File: config.mk
export PLATFORM = ihp-sg13g2
export DESIGN_NAME = ball_game_sequencer
export DESIGN_NICKNAME = d
export VERILOG_FILES = /design/src/rtl/ball_game_sequencer.sv
export SDC_FILE = /design/constraint.sdc
export NUM_CORES = 1
export LEC_CHECK = 0
export ABC_AREA = 1
export BUFFER_PORTS_ARGS = -buffer_cell sg13g2_buf_2
export CAP_MARGIN = 10
export CORE_MARGIN = 24
export CORE_UTILIZATION = 38
export CTS_CLUSTER_DIAMETER = 120
export DETAILED_ROUTE_END_ITERATION = 8
export GPL_TIMING_DRIVEN = 0
export SLEW_MARGIN = 20
export SYNTH_ARGS = -nofsm -noshare
export SYNTH_HDL_FRONTEND = slang
export SYNTH_SLANG_ARGS = --single-unit
File: constraint.sdc
create_clock -name clk_out -period 1.84 [get_ports clk_out]
set_clock_uncertainty 0.15 [all_clocks]
set_input_delay 0.092 -clock clk_out [delete_from_list [all_inputs] [get_ports clk_out]]
set_output_delay 0.092 -clock clk_out [all_outputs]
set_load 0.02 [all_outputs]
File: src/rtl/ball_game_sequencer.sv
// Round controller for the ballplayer game: serves the ball, scores hand hits,
// tracks lives and the round timer, and raises difficulty by lowering k.
module ball_game_sequencer #(
    parameter logic [8:0]  HOME_Y        = 9'd20,
    parameter logic [1:0]  K_INIT        = 2'd3,
    parameter int unsigned LEVEL_STEP    = 10,
    parameter logic [1:0]  LIVES_INIT    = 2'd3,
    parameter logic [6:0]  ROUND_SEC     = 7'd60,
    parameter int unsigned TICKS_PER_SEC = 55,
    parameter int unsigned ARM_TICKS     = 3,
    parameter logic [13:0] SCORE_MAX     = 14'd9999
) (
    input  logic        clk_out,
    input  logic        reset,
    input  logic        start_btn,
    input  logic        stop_flag,
    input  logic [8:0]  pic_y,
    input  logic [8:0]  handline,
    output logic        release_n,
    output logic [8:0]  home,
    output logic [1:0]  k,
    output logic        over_flag,
    output logic        end_beep,
    output logic [13:0] score,
    output logic [1:0]  lives,
    output logic [6:0]  time_left,
    output logic [2:0]  state
);

    localparam int unsigned SEC_W = (TICKS_PER_SEC > 2) ? $clog2(TICKS_PER_SEC) : 1;
    localparam int unsigned LVL_W = (LEVEL_STEP > 2) ? $clog2(LEVEL_STEP) : 1;
    localparam int unsigned ARM_W = ($clog2(ARM_TICKS) > 2) ? $clog2(ARM_TICKS) : 2;

    localparam logic [SEC_W-1:0] SEC_LAST = SEC_W'(TICKS_PER_SEC - 1);
    localparam logic [LVL_W-1:0] LVL_LAST = LVL_W'(LEVEL_STEP - 1);
    localparam logic [ARM_W-1:0] ARM_LAST = ARM_W'(ARM_TICKS - 1);

    typedef enum logic [2:0] {
        S_IDLE   = 3'd0,
        S_ARMED  = 3'd1,
        S_PLAY   = 3'd2,
        S_LANDED = 3'd3,
        S_OVER   = 3'd4
    } state_t;

    state_t           state_q, state_d;
    logic             release_n_q, release_n_d;
    logic [1:0]       k_q, k_d;
    logic             over_flag_q, over_flag_d;
    logic             end_beep_q, end_beep_d;
    logic [13:0]      score_q, score_d;
    logic [1:0]       lives_q, lives_d;
    logic [6:0]       time_left_q, time_left_d;
    logic [SEC_W-1:0] sec_div_q, sec_div_d;
    logic [LVL_W-1:0] level_cnt_q, level_cnt_d;
    logic [ARM_W-1:0] arm_cnt_q, arm_cnt_d;
    logic             btn_q, btn_d;
    logic             above_q, above_d;

    logic start_pe_c;
    logic above_c;
    logic hit_c;
    logic wrap_c;
    logic init_c;

    always_comb begin
        start_pe_c  = start_btn & ~btn_q;
        above_c     = (pic_y < handline);
        hit_c       = 1'b0;
        wrap_c      = 1'b0;
        init_c      = 1'b0;

        state_d     = state_q;
        k_d         = k_q;
        score_d     = score_q;
        lives_d     = lives_q;
        time_left_d = time_left_q;
        sec_div_d   = sec_div_q;
        level_cnt_d = level_cnt_q;
        arm_cnt_d   = arm_cnt_q;
        above_d     = above_q;
        btn_d       = start_btn;

        case (state_q)
            S_IDLE: begin
                if (start_pe_c) begin
                    init_c  = 1'b1;
                    state_d = S_ARMED;
                end
            end
            S_ARMED: begin
                above_d = above_c;
                if (arm_cnt_q == ARM_LAST) begin
                    arm_cnt_d = '0;
                    state_d   = S_PLAY;
                end else begin
                    arm_cnt_d = arm_cnt_q + ARM_W'(1);
                end
            end
            S_PLAY: begin
                above_d = above_c;
                hit_c   = above_c & ~above_q;
                wrap_c  = (sec_div_q == SEC_LAST);
                sec_div_d = wrap_c ? '0 : sec_div_q + SEC_W'(1);
                if (wrap_c && time_left_q != 7'd0) begin
                    time_left_d = time_left_q - 7'd1;
                end
                // A hit is scored even when the round ends on the same tick.
                if (hit_c) begin
                    if (score_q < SCORE_MAX) begin
                        score_d = score_q + 14'd1;
                    end
                    if (level_cnt_q == LVL_LAST) begin
                        level_cnt_d = '0;
                        if (k_q != 2'd0) begin
                            k_d = k_q - 2'd1;
                        end
                    end else begin
                        level_cnt_d = level_cnt_q + LVL_W'(1);
                    end
                end
                if (wrap_c && time_left_q == 7'd1) begin
                    state_d = S_OVER;
                end else if (stop_flag) begin
                    state_d = S_LANDED;
                    if (lives_q != 2'd0) begin
                        lives_d = lives_q - 2'd1;
                    end
                end
            end
            S_LANDED: begin
                state_d = (lives_q != 2'd0) ? S_ARMED : S_OVER;
            end
            S_OVER: begin
                if (start_pe_c) begin
                    init_c  = 1'b1;
                    state_d = S_ARMED;
                end
            end
            default: begin
                state_d = S_IDLE;
            end
        endcase

        // New game: restore round values before serving.
        if (init_c) begin
            score_d     = '0;
            lives_d     = LIVES_INIT;
            time_left_d = ROUND_SEC;
            k_d         = K_INIT;
            level_cnt_d = '0;
            sec_div_d   = '0;
            arm_cnt_d   = '0;
        end

        release_n_d = !(state_d == S_IDLE || state_d == S_ARMED);
        over_flag_d = (state_d == S_OVER);
        end_beep_d  = (state_d == S_OVER) && (state_q != S_OVER);
    end

    always_ff @(posedge clk_out or negedge reset) begin
        if (!reset) begin
            state_q     <= S_IDLE;
            release_n_q <= 1'b0;
            k_q         <= K_INIT;
            over_flag_q <= 1'b0;
            end_beep_q  <= 1'b0;
            score_q     <= '0;
            lives_q     <= LIVES_INIT;
            time_left_q <= ROUND_SEC;
            sec_div_q   <= '0;
            level_cnt_q <= '0;
            arm_cnt_q   <= '0;
            btn_q       <= 1'b0;
            above_q     <= 1'b0;
        end else begin
            state_q     <= state_d;
            release_n_q <= release_n_d;
            k_q         <= k_d;
            over_flag_q <= over_flag_d;
            end_beep_q  <= end_beep_d;
            score_q     <= score_d;
            lives_q     <= lives_d;
            time_left_q <= time_left_d;
            sec_div_q   <= sec_div_d;
            level_cnt_q <= level_cnt_d;
            arm_cnt_q   <= arm_cnt_d;
            btn_q       <= btn_d;
            above_q     <= above_d;
        end
    end

    assign release_n = release_n_q;
    assign home      = HOME_Y;
    assign k         = k_q;
    assign over_flag = over_flag_q;
    assign end_beep  = end_beep_q;
    assign score     = score_q;
    assign lives     = lives_q;
    assign time_left = time_left_q;
    assign state     = state_q;

endmodule

==> results of run 1 <==
## flip-flops by register name, indices dropped and copies added (netlist names)
| signal | cells |
|---|---|
| release_n | 1 |
| score | 14 |
| time_left | 7 |
| above_q | 1 |
| level_cnt_q | 4 |
| lives | 2 |
| sec_div_q | 6 |
| k | 2 |
| btn_q | 1 |
| state | 2 |
| end_beep | 1 |
| over_flag | 1 |
| arm_cnt_q | 2 |
## placed cells by master, fill, tap and decap left out, types with 5 or more instances in the layout
cell,instances
sg13g2_a21oi_1,18
sg13g2_buf_1,32
sg13g2_buf_2,55
sg13g2_buf_4,14
sg13g2_dfrbpq_1,43
sg13g2_inv_1,56
sg13g2_nand2_1,79
sg13g2_nand2b_1,7
sg13g2_nand3_1,23
sg13g2_nor2_1,51
sg13g2_nor3_1,24
sg13g2_o21ai_1,10
sg13g2_tielo,7
sg13g2_xnor2_1,5
## stage by stage
stage / power (W) / setup WS (ns) / cells / hold slack (ns) / util, %
detailed placement: 0.00238 / -0.190 / 431 / 0.0429 / 45.2
floorplan: 0.00212 / 0.420 / 363 / -0.0258 / -
global placement: 0.00234 / 0.213 / 415 / 0.0399 / 44.2
global route: 0.00298 / -0.0195 / 454 / 0.0692 / 47.6
finish: 0.00282 / 0.141 / 454 / 0.0509 / 47.6
CTS: 0.00279 / 0.0226 / 446 / 0.0388 / 46.9
## worst min-delay path, stage by stage
cell,delay (ns)
sg13g2_buf_2,0.06
sg13g2_nand2_1,0.05
sg13g2_nand2_1,0.08
sg13g2_a21oi_1,0.09
sg13g2_a21oi_1,0.03
## area by class of cell
class                   count  area [µm²]  area share [%]
plain buffers              17         142            2.54
flip-flops and latches     44        2160            38.8
clock inverters             4        21.8           0.392
multi-input cells         241        2040            36.7
repair buffers             78         719            12.9
tie cells                   9        65.3            1.17
clock buffers               9         131            2.35
inverters                  52         283            5.09
## power groups by stage
stage	clock network [W]	registers [W]	logic, W
2_1_floorplan	0	0.00172	0.000398
3_3_place_gp	0	0.00170	0.000645
3_5_place_dp	0	0.00170	0.000680
4_1_cts	0.000412	0.00168	0.000698
5_1_grt	0.000449	0.00170	0.000831
6_report	0.000398	0.00168	0.000735
## cell families (layout without fill, tap and decap cells)
kind of cell,after synthesis,count (layout),share of synthesized area (%)
AO/OA/AOI/OAI,31,31,6.38
XOR/XNOR,6,6,1.88
buffers and inverters,69,160,9.15
flip-flops,44,44,46.5
other,2,9,0.313
AND/OR/NAND/NOR,204,204,35.8
## timing repair
action	in CTS	in global routing
setup endpoints to repair	10	9
resized for setup	6	5
setup buffers	0	8
endpoints found under the hold margin	3	0
hold buffers	2	0
pin swaps	0	1
## per-layer routing
layer,vias to the layer above,wire length [µm],global-route usage (%)
Metal4,0,206,0.0351
Metal2,1076,5700,14.3
Metal1,1340,-,-
Metal5,-,0,0
Metal3,53,4050,8.11
## final timing paths
path / from / slack [ns] / endpoint / depth (start not counted)
max: over_flag / 0.14 / score[8] / 13
min: handline[8] / 0.05 / above_q / 5
max reg2reg: over_flag / 0.14 / score[8] / 13
min reg2reg: time_left[6] / 0.14 / time_left[6] / 2
max in group asynchronous: reset / 1.11 / score[11] / 3
min in group asynchronous: reset / 0.07 / lives[0] / 2
==> results.sh, run 1 <==
export IMPL_timing_setup_tns_ns=0
export IMPL_power_density_cell_area_nw_per_um2=506
export IMPL_ys_top_cells_by_count="sg13g2_nand2_1, sg13g2_inv_1, sg13g2_nor2_1"
export IMPL_fanout_violations=0
export IMPL_post_synth_instance_area_um2=4640
export IMPL_drv_cap=0
export IMPL_run_status="completed"
export IMPL_initial_core_util_pct=39.7
export IMPL_share_seq_of_total_power_pct=59.7
export IMPL_place_hpwl_um=7900
export IMPL_path_delay_family="buffers and inverters"
export IMPL_vdd_drop_max_v=0.00604
export IMPL_clock_tree_from_tritoncts="done"
export IMPL_timing_setup_critical_path_class="reg -> reg"
export IMPL_antenna_diode_count=0
export IMPL_finalHoldViolations=0
export IMPL_overflow=0
export IMPL_wirelength_um=9960
export IMPL_setup_viol=0
export IMPL_critical_path_most_common_cell="sg13g2_buf_4"
export IMPL_hold_class="in -> reg"
export IMPL_min_period_over_period_pct=92.3
export IMPL_synth_seq_cells=44
export IMPL_die_height_um=158
export IMPL_vias=2469
export IMPL_drt_antenna_violating_nets=0
export IMPL_std_cell_rows=28
export IMPL_synthesis_area_per_instance_um2=13.0
export IMPL_critical_path_max_stage_delay_ns=0.24
export IMPL_drt_pass1_iter_count=4
export IMPL_post_drt_via_cell_ratio=5.44
export IMPL_maximum_number_of_pins_on_one_net_before_global_route_repair=9
export IMPL_combinationalPowerShare_pct=26.1
export IMPL_relSlewSlack_pct=87.4
export IMPL_dieArea_um2=25100
export IMPL_synthMostInstantiatedCell="sg13g2_nand2_1"
export IMPL_count_of_buffers_inserted_at_the_top_level_ports=52
export IMPL_crit_fanout=8
export IMPL_post_synth_top_area_cell="sg13g2_dfrbpq_1"
export IMPL_postSynth_topFlopCell="sg13g2_dfrbpq_1"
export IMPL_dieWidth_um=158
export IMPL_clkSlewWorstSetupHoldPaths_ns=0.05
export IMPL_grt_antenna_before_repair=0
export IMPL_io_pins=62
export IMPL_dpl_cell_area_um2=5280
export IMPL_remaining_drc_errors=0
export IMPL_seq_area_frac_synth_pct=46.5
export IMPL_crit_path_cell_trace="nor3_2 > buf_8 > inv_1 > nor2_1 > nand3_1 > buf_4 > buf_2 > nand2_2 > buf_4 > buf_2 > buf_4 > nand3_1 > nand2_1"
export IMPL_synth_top_area_share_pct=46.5
export IMPL_clkLatencyLatePin_ns=0.23
export IMPL_first_global_vias=2457
export IMPL_worstPathRequired_ns=1.80
export IMPL_area_growth_synth_to_final_pct=19.9
export IMPL_total_cts_buffers=9
export IMPL_power_share_switching_pct=26.6
export IMPL_grt_total_usage_pct=5.42
export IMPL_clk_path_buf_depth=2
export IMPL_synth_top_cells_by_area="sg13g2_dfrbpq_1, sg13g2_nand2_1, sg13g2_nor2_1, sg13g2_inv_1, sg13g2_nor3_1"
export IMPL_design_area_um2=5560
export IMPL_fillCellCount=728
export IMPL_cp_num_buf_inv=7
export IMPL_crit_path_top_delay_cell="sg13g2_dfrbpq_1"
export IMPL_p_sw_w=0.000750
export IMPL_drt_iter0_markers=99
export IMPL_cp_arrival_ns=1.66
export IMPL_finalMaxSlewViolations=0
export IMPL_wire_per_inst_um=21.9
export IMPL_cts_root_buf="sg13g2_buf_4"
export IMPL_cellLeakagePower_nw=402
export IMPL_tritoncts_num_sinks=44
export IMPL_core_area_um2=11700
export IMPL_cp_start_kind="register"
export IMPL_num_tap_cells=0
export IMPL_clock_tree_htree_level_count=3
export IMPL_post_route_cells_drive_above_1_share_pct=17.0
export IMPL_p_int_w=0.00207
export IMPL_crit_path_end_kind="register"
export IMPL_fmaxAchievable_ghz=0.589
export IMPL_period_minus_ws_final_ns=1.70
export IMPL_yosys_warnings=1
export IMPL_nets=474
export IMPL_worst_slew_pin_slew_ns=0.316
export IMPL_routabilityCongestion=0.501
export IMPL_synth_cell_types=27
export IMPL_synthCells=356
export IMPL_power_share_clock_pct=14.2
export IMPL_wire_length_of_the_first_global_routing_pass_um=15800
Note: power is estimated with default switching activity, not from simulation.
==> inputs of run 2 (changes only) <==
--- a/config.mk
+++ b/config.mk
@@ -14,5 +14,5 @@
 export DETAILED_ROUTE_END_ITERATION = 8
 export GPL_TIMING_DRIVEN = 0
-export SLEW_MARGIN = 20
+export SLEW_MARGIN = 5
 export SYNTH_ARGS = -nofsm -noshare
 export SYNTH_HDL_FRONTEND = slang
==> constraint.sdc (replaced) <==
create_clock -name clk_out -period 1.84 [get_ports clk_out]
set_clock_uncertainty 0.15 [all_clocks]
set_input_delay 0.46 -clock clk_out [delete_from_list [all_inputs] [get_ports clk_out]]
set_output_delay 0.46 -clock clk_out [all_outputs]
set_load 0.02 [all_outputs]
==> run 2 against run 1 <==
Die area did not move. Cell count fell by 1.8%. Final area fell by 0.98%. Sequential share of layout area rose by 0.35 points. First-iteration DRC count fell by 6.1%. Via count fell by 0.69%. Critical path depth rose by 6. Wire length fell by 0.78%. Highest routed layer unchanged. Count of clock-buffer cells in the layout did not move. Critical path type is now in -> reg.
==> results.sh, run 2 (synthesis results as in run 1) <==
export IMPL_run_status="completed"
export IMPL_clock_tree_htree_level_count=3
export IMPL_fillCellCount=729
export IMPL_setup_viol=0
export IMPL_maximum_number_of_pins_on_one_net_before_global_route_repair=9
export IMPL_most_frequent_cells_in_the_layout="sg13g2_nand2_1, sg13g2_inv_1, sg13g2_buf_2"
export IMPL_grt_antenna_before_repair=0
export IMPL_clk_path_buf_depth=2
export IMPL_initial_core_util_pct=39.7
export IMPL_die_height_um=158
export IMPL_io_pins=62
export IMPL_clkLatencyLatePin_ns=0.23
export IMPL_multi_input_gate_area_in_the_final_layout_um2=2050
export IMPL_period_minus_ws_final_ns=1.68
export IMPL_area_growth_synth_to_final_pct=18.7
export IMPL_mostFrequentLayoutCell="sg13g2_nand2_1"
export IMPL_finalMaxSlewViolations=0
export IMPL_min_period_over_period_pct=91.5
export IMPL_post_route_cells_drive_above_1_share_pct=17.0
export IMPL_worst_slew_pin_slew_ns=0.320
export IMPL_std_cell_rows=28
export IMPL_cp_start_kind="primary input"
export IMPL_first_global_vias=2450
export IMPL_crit_path_end_kind="register"
export IMPL_setup_slack_ns=0.156
export IMPL_wire_length_of_the_first_global_routing_pass_um=15800
export IMPL_dieWidth_um=158
export IMPL_wire_per_inst_um=22.2
export IMPL_core_area_um2=11700
export IMPL_wirelength_um=9880
export IMPL_rr_worst_depth=14
export IMPL_tritoncts_num_sinks=44
export IMPL_routabilityCongestion=0.501
export IMPL_clock_tree_from_tritoncts="done"
export IMPL_power_density_cell_area_nw_per_um2=508
export IMPL_nets=466
export IMPL_post_drt_via_cell_ratio=5.50
export IMPL_crit_path_top_delay_cell="sg13g2_buf_2"
export IMPL_finalHoldViolations=0
export IMPL_crit_path_cell_trace="buf_2 > inv_1 > nor2_1 > nor2_1 > nand2_1 > nand2_1 > nand2_1 > nand2_1 > nand2_1 > nand2_1 > nand3_1 > buf_4 > buf_4 > nand2_2 > buf_8 > buf_2 > buf_8 > nand3_1 > nand2_1"
export IMPL_clkSlewWorstSetupHoldPaths_ns=0.05
export IMPL_timing_setup_critical_path_class="in -> reg"
export IMPL_regArea_um2=2160
export IMPL_cp_num_buf_inv=7
export IMPL_worst_path_stages=19
export IMPL_fmaxAchievable_ghz=0.594
export IMPL_rsz0062_at_grt="false"
export IMPL_final_cells=446
export IMPL_critical_path_max_stage_delay_ns=0.10
export IMPL_cellLeakagePower_nw=404
export IMPL_vias=2452
export IMPL_num_tap_cells=0
export IMPL_worst_hold_path_num_cells=2
export IMPL_count_of_buffers_inserted_at_the_top_level_ports=52
export IMPL_dpl_worst_slack_ns=-0.413
export IMPL_crit_fanout=8
export IMPL_relSlewSlack_pct=87.3
export IMPL_flip_flop_count_of_the_largest_register_after_layout=14
export IMPL_cts_root_buf="sg13g2_buf_4"
export IMPL_antenna_diode_count=0
export IMPL_vdd_drop_max_v=0.00604
export IMPL_critical_path_most_common_cell="sg13g2_nand2_1"
export IMPL_dieArea_um2=25100
export IMPL_total_cts_buffers=9
export IMPL_path_delay_family="simple AND/OR/NAND/NOR gates"
export IMPL_drt_antenna_violating_nets=0
export IMPL_dp_cells=431
export IMPL_post_cts_hold_buffer_count=0
export IMPL_drt_iter0_markers=93
export IMPL_fanout_violations=0
export IMPL_overflow=0
export IMPL_hold_class="reg -> reg"
export IMPL_grt_total_usage_pct=5.42
export IMPL_remaining_drc_errors=0
export IMPL_place_hpwl_um=7900
export IMPL_drt_pass1_iter_count=4
export IMPL_cp_arrival_ns=1.65
export IMPL_worstPathRequired_ns=1.81
export IMPL_drv_cap=0
[run 2: metrics by stage]
stage	setup TNS [ns]	util (%)	total power, W	area, µm²	hold slack, ns
finish	0	47.1	0.00280	5510	0.136
global placement	0	44.2	0.00234	5160	0.125
detailed placement	-4.43	45.2	0.00238	5280	0.129
floorplan	0	-	0.00212	4690	0.117
global route	0	47.1	0.00296	5510	0.147
CTS	0	46.6	0.00279	5440	0.143
[run 2: worst paths after layout]
path / from / to / slack (ns)
setup / recovery: pic_y[2] / score[8] / 0.16
hold reg to reg: time_left[6] / time_left[6] / 0.14
hold / removal: time_left[6] / time_left[6] / 0.14
max in group asynchronous: reset / score[11] / 0.75
setup reg to reg: state[1] / score[8] / 0.19
min in group asynchronous: reset / lives[0] / 0.43
[run 2: final cells by class]
type	instances	area share [%]
multi-input combinational	241	37.2
clock inverter	4	0.395
inverter	52	5.14
timing repair buffer	71	12.2
sequential	44	39.1
buffer	16	2.31
clock buffer	9	2.37
tie	9	1.19
[run 2: worst reg2reg max path, stage delays in order (launching register included)]
cell             delay (ns)
sg13g2_dfrbpq_1        0.23
sg13g2_inv_1           0.08
sg13g2_nor3_2          0.10
sg13g2_buf_4           0.14
sg13g2_inv_1           0.05
sg13g2_nor2_1          0.06
sg13g2_nand3_1         0.09
sg13g2_buf_4           0.09
sg13g2_buf_4           0.09
sg13g2_nand2_2         0.05
sg13g2_buf_8           0.09
sg13g2_buf_2           0.10
sg13g2_buf_8           0.09
sg13g2_nand3_1         0.08
sg13g2_nand2_1         0.06
[run 2: layer usage]
| layer | vias up | wire length, µm | share of wire, % | global-route usage, % |
|---|---|---|---|---|
| Metal1 | 1325 | - | - | - |
| Metal2 | 1079 | 5600 | 57 | 14.3 |
| Metal3 | 48 | 4070 | 41 | 8.11 |
| Metal4 | 0 | 203 | 2.1 | 0.0351 |
| Metal5 | - | 0 | 0 | 0 |
[run 2: power breakdown]
part	total (W)	switching [W]	internal [W]
logic	0.000716	0.000425	0.000291
registers	0.00168	0.000106	0.00158
clock network	0.000401	0.000215	0.000186
total	0.00280	0.000746	0.00205
[run 2: repair_timing]
item | in CTS | in global routing
setup endpoints to repair | 10 | 9
resized for setup | 6 | 8
setup buffers | 0 | 3
hold endpoints to repair | 0 | 0
pin swaps | 0 | 1
==> inputs of run 3 (changes only) <==
- ABC_AREA: 1 -> unset
- MAX_ROUTING_LAYER: unset -> Metal4
==> run 3 against run 2 <==
Count of clock-buffer cells in the layout is the same. Clock power is essentially flat. Largest power group unchanged. Cell count shrank 14%. Wire length shrank 7.1%. Sequential power shrank 8%.
==> results.sh, run 3 <==
export IMPL_relSlewSlack_pct=89.3
export IMPL_cellLeakagePower_nw=405
export IMPL_antenna_diode_count=0
export IMPL_grt_total_usage_pct=7.32
export IMPL_timing_setup_critical_path_class="in -> reg"
export IMPL_postSynth_topFlopCell="sg13g2_dfrbpq_1"
export IMPL_p_int_w=0.00187
export IMPL_remaining_drc_errors=0
export IMPL_power_share_clock_pct=16.3
export IMPL_yosys_warnings=1
export IMPL_core_area_um2=11500
export IMPL_ys_top_cells_by_count="sg13g2_dfrbpq_1, sg13g2_inv_1, sg13g2_a21oi_1"
export IMPL_min_period_over_period_pct=93.4
export IMPL_mostFrequentLayoutCell="sg13g2_buf_2"
export IMPL_synth_cell_types=33
export IMPL_synth_top_area_share_pct=48.2
export IMPL_synthesis_area_per_instance_um2=15.2
export IMPL_fmaxAchievable_ghz=0.582
export IMPL_cp_arrival_ns=1.68
export IMPL_wire_per_inst_um=23.8
export IMPL_power_density_cell_area_nw_per_um2=464
export IMPL_total_cts_buffers=9
export IMPL_nets=405
export IMPL_period_minus_ws_final_ns=1.72
export IMPL_wire_length_of_the_first_global_routing_pass_um=14500
export IMPL_fillCellCount=714
export IMPL_dieArea_um2=24500
export IMPL_p_sw_w=0.000594
export IMPL_most_frequent_cells_in_the_layout="sg13g2_buf_2, sg13g2_dfrbpq_1, sg13g2_inv_1"
export IMPL_tritoncts_num_sinks=44
export IMPL_synthMostInstantiatedCell="sg13g2_dfrbpq_1"
export IMPL_share_seq_of_total_power_pct=62.9
export IMPL_post_synth_top_area_cell="sg13g2_dfrbpq_1"
export IMPL_finalHoldViolations=0
export IMPL_die_height_um=156
export IMPL_synthCells=295
export IMPL_hold_slack_ns=0.163
export IMPL_setup_viol=0
export IMPL_initial_core_util_pct=39.0
export IMPL_routabilityCongestion=0.621
export IMPL_drt_iter0_markers=88
export IMPL_fanout_violations=0
export IMPL_worstPathRequired_ns=1.80
export IMPL_critical_path_max_stage_delay_ns=0.19
export IMPL_synth_top_cells_by_area="sg13g2_dfrbpq_1, sg13g2_a21oi_1, sg13g2_o21ai_1, sg13g2_nor2_1, sg13g2_nand3_1"
export IMPL_hold_class="reg -> reg"
export IMPL_total_power_w=0.00246
export IMPL_finalMaxSlewViolations=0
export IMPL_clock_tree_from_tritoncts="done"
export IMPL_grt_antenna_before_repair=0
export IMPL_place_hpwl_um=7340
export IMPL_vias=2235
export IMPL_post_drt_via_cell_ratio=5.81
export IMPL_crit_path_end_kind="register"
export IMPL_cp_num_buf_inv=3
export IMPL_run_status="completed"
export IMPL_drv_cap=0
export IMPL_post_synth_instance_area_um2=4470
export IMPL_combinationalPowerShare_pct=20.8
export IMPL_std_cell_rows=28
export IMPL_seq_area_frac_synth_pct=48.2
export IMPL_flip_flop_count_of_the_largest_register_after_layout=14
export IMPL_synth_seq_cells=44
export IMPL_path_delay_family="compound AO/OA/AOI/OAI gates"
export IMPL_rsz0062_at_grt="false"
export IMPL_first_global_vias=2287
export IMPL_clock_tree_htree_level_count=3
export IMPL_crit_path_cell_trace="buf_2 > nand3b_1 > and3_1 > o21ai_1 > a21oi_1 > a221oi_1 > buf_4 > buf_2 > nand4_1 > a21oi_1"
export IMPL_drt_antenna_violating_nets=0
export IMPL_dieWidth_um=156
export IMPL_num_tap_cells=0
export IMPL_post_cts_hold_buffer_count=0
export IMPL_area_growth_synth_to_final_pct=18.6
export IMPL_wirelength_um=9180
export IMPL_vdd_drop_max_v=0.00469
export IMPL_maximum_number_of_pins_on_one_net_before_global_route_repair=9
export IMPL_crit_fanout=8
export IMPL_io_pins=62
export IMPL_clk_path_buf_depth=2
export IMPL_drt_pass1_iter_count=4
export IMPL_cp_start_kind="primary input"
export IMPL_count_of_buffers_inserted_at_the_top_level_ports=52
export IMPL_cts_root_buf="sg13g2_buf_4"
export IMPL_crit_path_top_delay_cell="sg13g2_a221oi_1"
export IMPL_post_route_cells_drive_above_1_share_pct=19.7
export IMPL_clkSlewWorstSetupHoldPaths_ns=0.05
export IMPL_clkLatencyLatePin_ns=0.23
export IMPL_worst_slew_pin_slew_ns=0.269
export IMPL_timing_setup_tns_ns=0
export IMPL_power_share_switching_pct=24.1
export IMPL_overflow=0
[run 3: per-layer routing]
layer   global-route usage, %  wire length [µm]  vias to the layer above
Metal1                      -                 -                     1208
Metal2                   14.2              5140                     1015
Metal3                   7.67              4000                       12
Metal4                      0                31                        0
Metal5                      -                 0                        -
[run 3: stage by stage]
| stage | cells | instance area [µm²] | setup slack (ns) | util (%) |
|---|---|---|---|---|
| floorplan | 302 | 4520 | 0.145 | - |
| global placement | 354 | 5000 | -0.0675 | 43.5 |
| detailed placement | 368 | 5100 | -0.214 | 44.4 |
| CTS | 381 | 5260 | 0.0325 | 45.8 |
| global route | 385 | 5310 | 0.00800 | 46.2 |
| finish | 385 | 5310 | 0.121 | 46.2 |
[run 3: cells by family (layout without fill, tap and decap cells)]
group | count (synthesis) | count (layout) | share of synthesized area, %
XOR/XNOR | 8 | 8 | 2.60
AO/OA/AOI/OAI | 56 | 56 | 12.0
multiplexers | 5 | 5 | 2.03
buffers and inverters | 44 | 127 | 6.29
other | 2 | 9 | 0.325
flip-flops | 44 | 44 | 48.2
AND/OR/NAND/NOR | 136 | 136 | 28.5
[run 3: cell type report]
cell class	count	area [µm²]	share of cell area, %
multi-input combinational	205	2020	38.2
clock buffer	9	131	2.46
tie	9	65.3	1.23
timing repair buffer	70	624	11.8
inverter	27	147	2.77
clock inverter	4	21.8	0.410
buffer	17	134	2.53
sequential	44	2160	40.7
[run 3: worst register-to-register path, stage by stage (launching register included)]
cell and delay (ns):
sg13g2_dfrbpq_2 0.21, sg13g2_nor2b_2 0.13, sg13g2_nor2b_2 0.17, sg13g2_buf_8 0.12, sg13g2_and4_1 0.17, sg13g2_nand2_2 0.06, sg13g2_a221oi_1 0.10, sg13g2_buf_4 0.13
sg13g2_buf_2 0.13, sg13g2_nand4_1 0.13, sg13g2_a21oi_1 0.09
[run 3: worst paths after layout]
kind                                    from      endpoint  slack, ns  cells past startpoint
worst min-delay path            time_left[6]  time_left[6]       0.16                      2
min in group asynchronous              reset      score[9]       0.28                      1
worst max-delay path                pic_y[0]      score[8]       0.12                     10
worst min register to register  time_left[6]  time_left[6]       0.16                      2
max in group asynchronous              reset      score[0]       0.69                      3
worst max register to register      state[1]      score[8]       0.13                     10
[run 3: power groups by stage]
stage                     clock network, W  registers, W  logic [W]
after CTS                         0.000408       0.00155   0.000496
final                             0.000401       0.00155   0.000513
after floorplan                          0       0.00158   0.000280
after global routing              0.000450       0.00156   0.000579
after detailed placement                 0       0.00156   0.000487
after global placement                   0       0.00157   0.000443
[run 3: repair_timing]
item | CTS | global route
setup endpoints to repair | 14 | 16
gates resized for setup | 3 | 5
setup buffers | 0 | 4
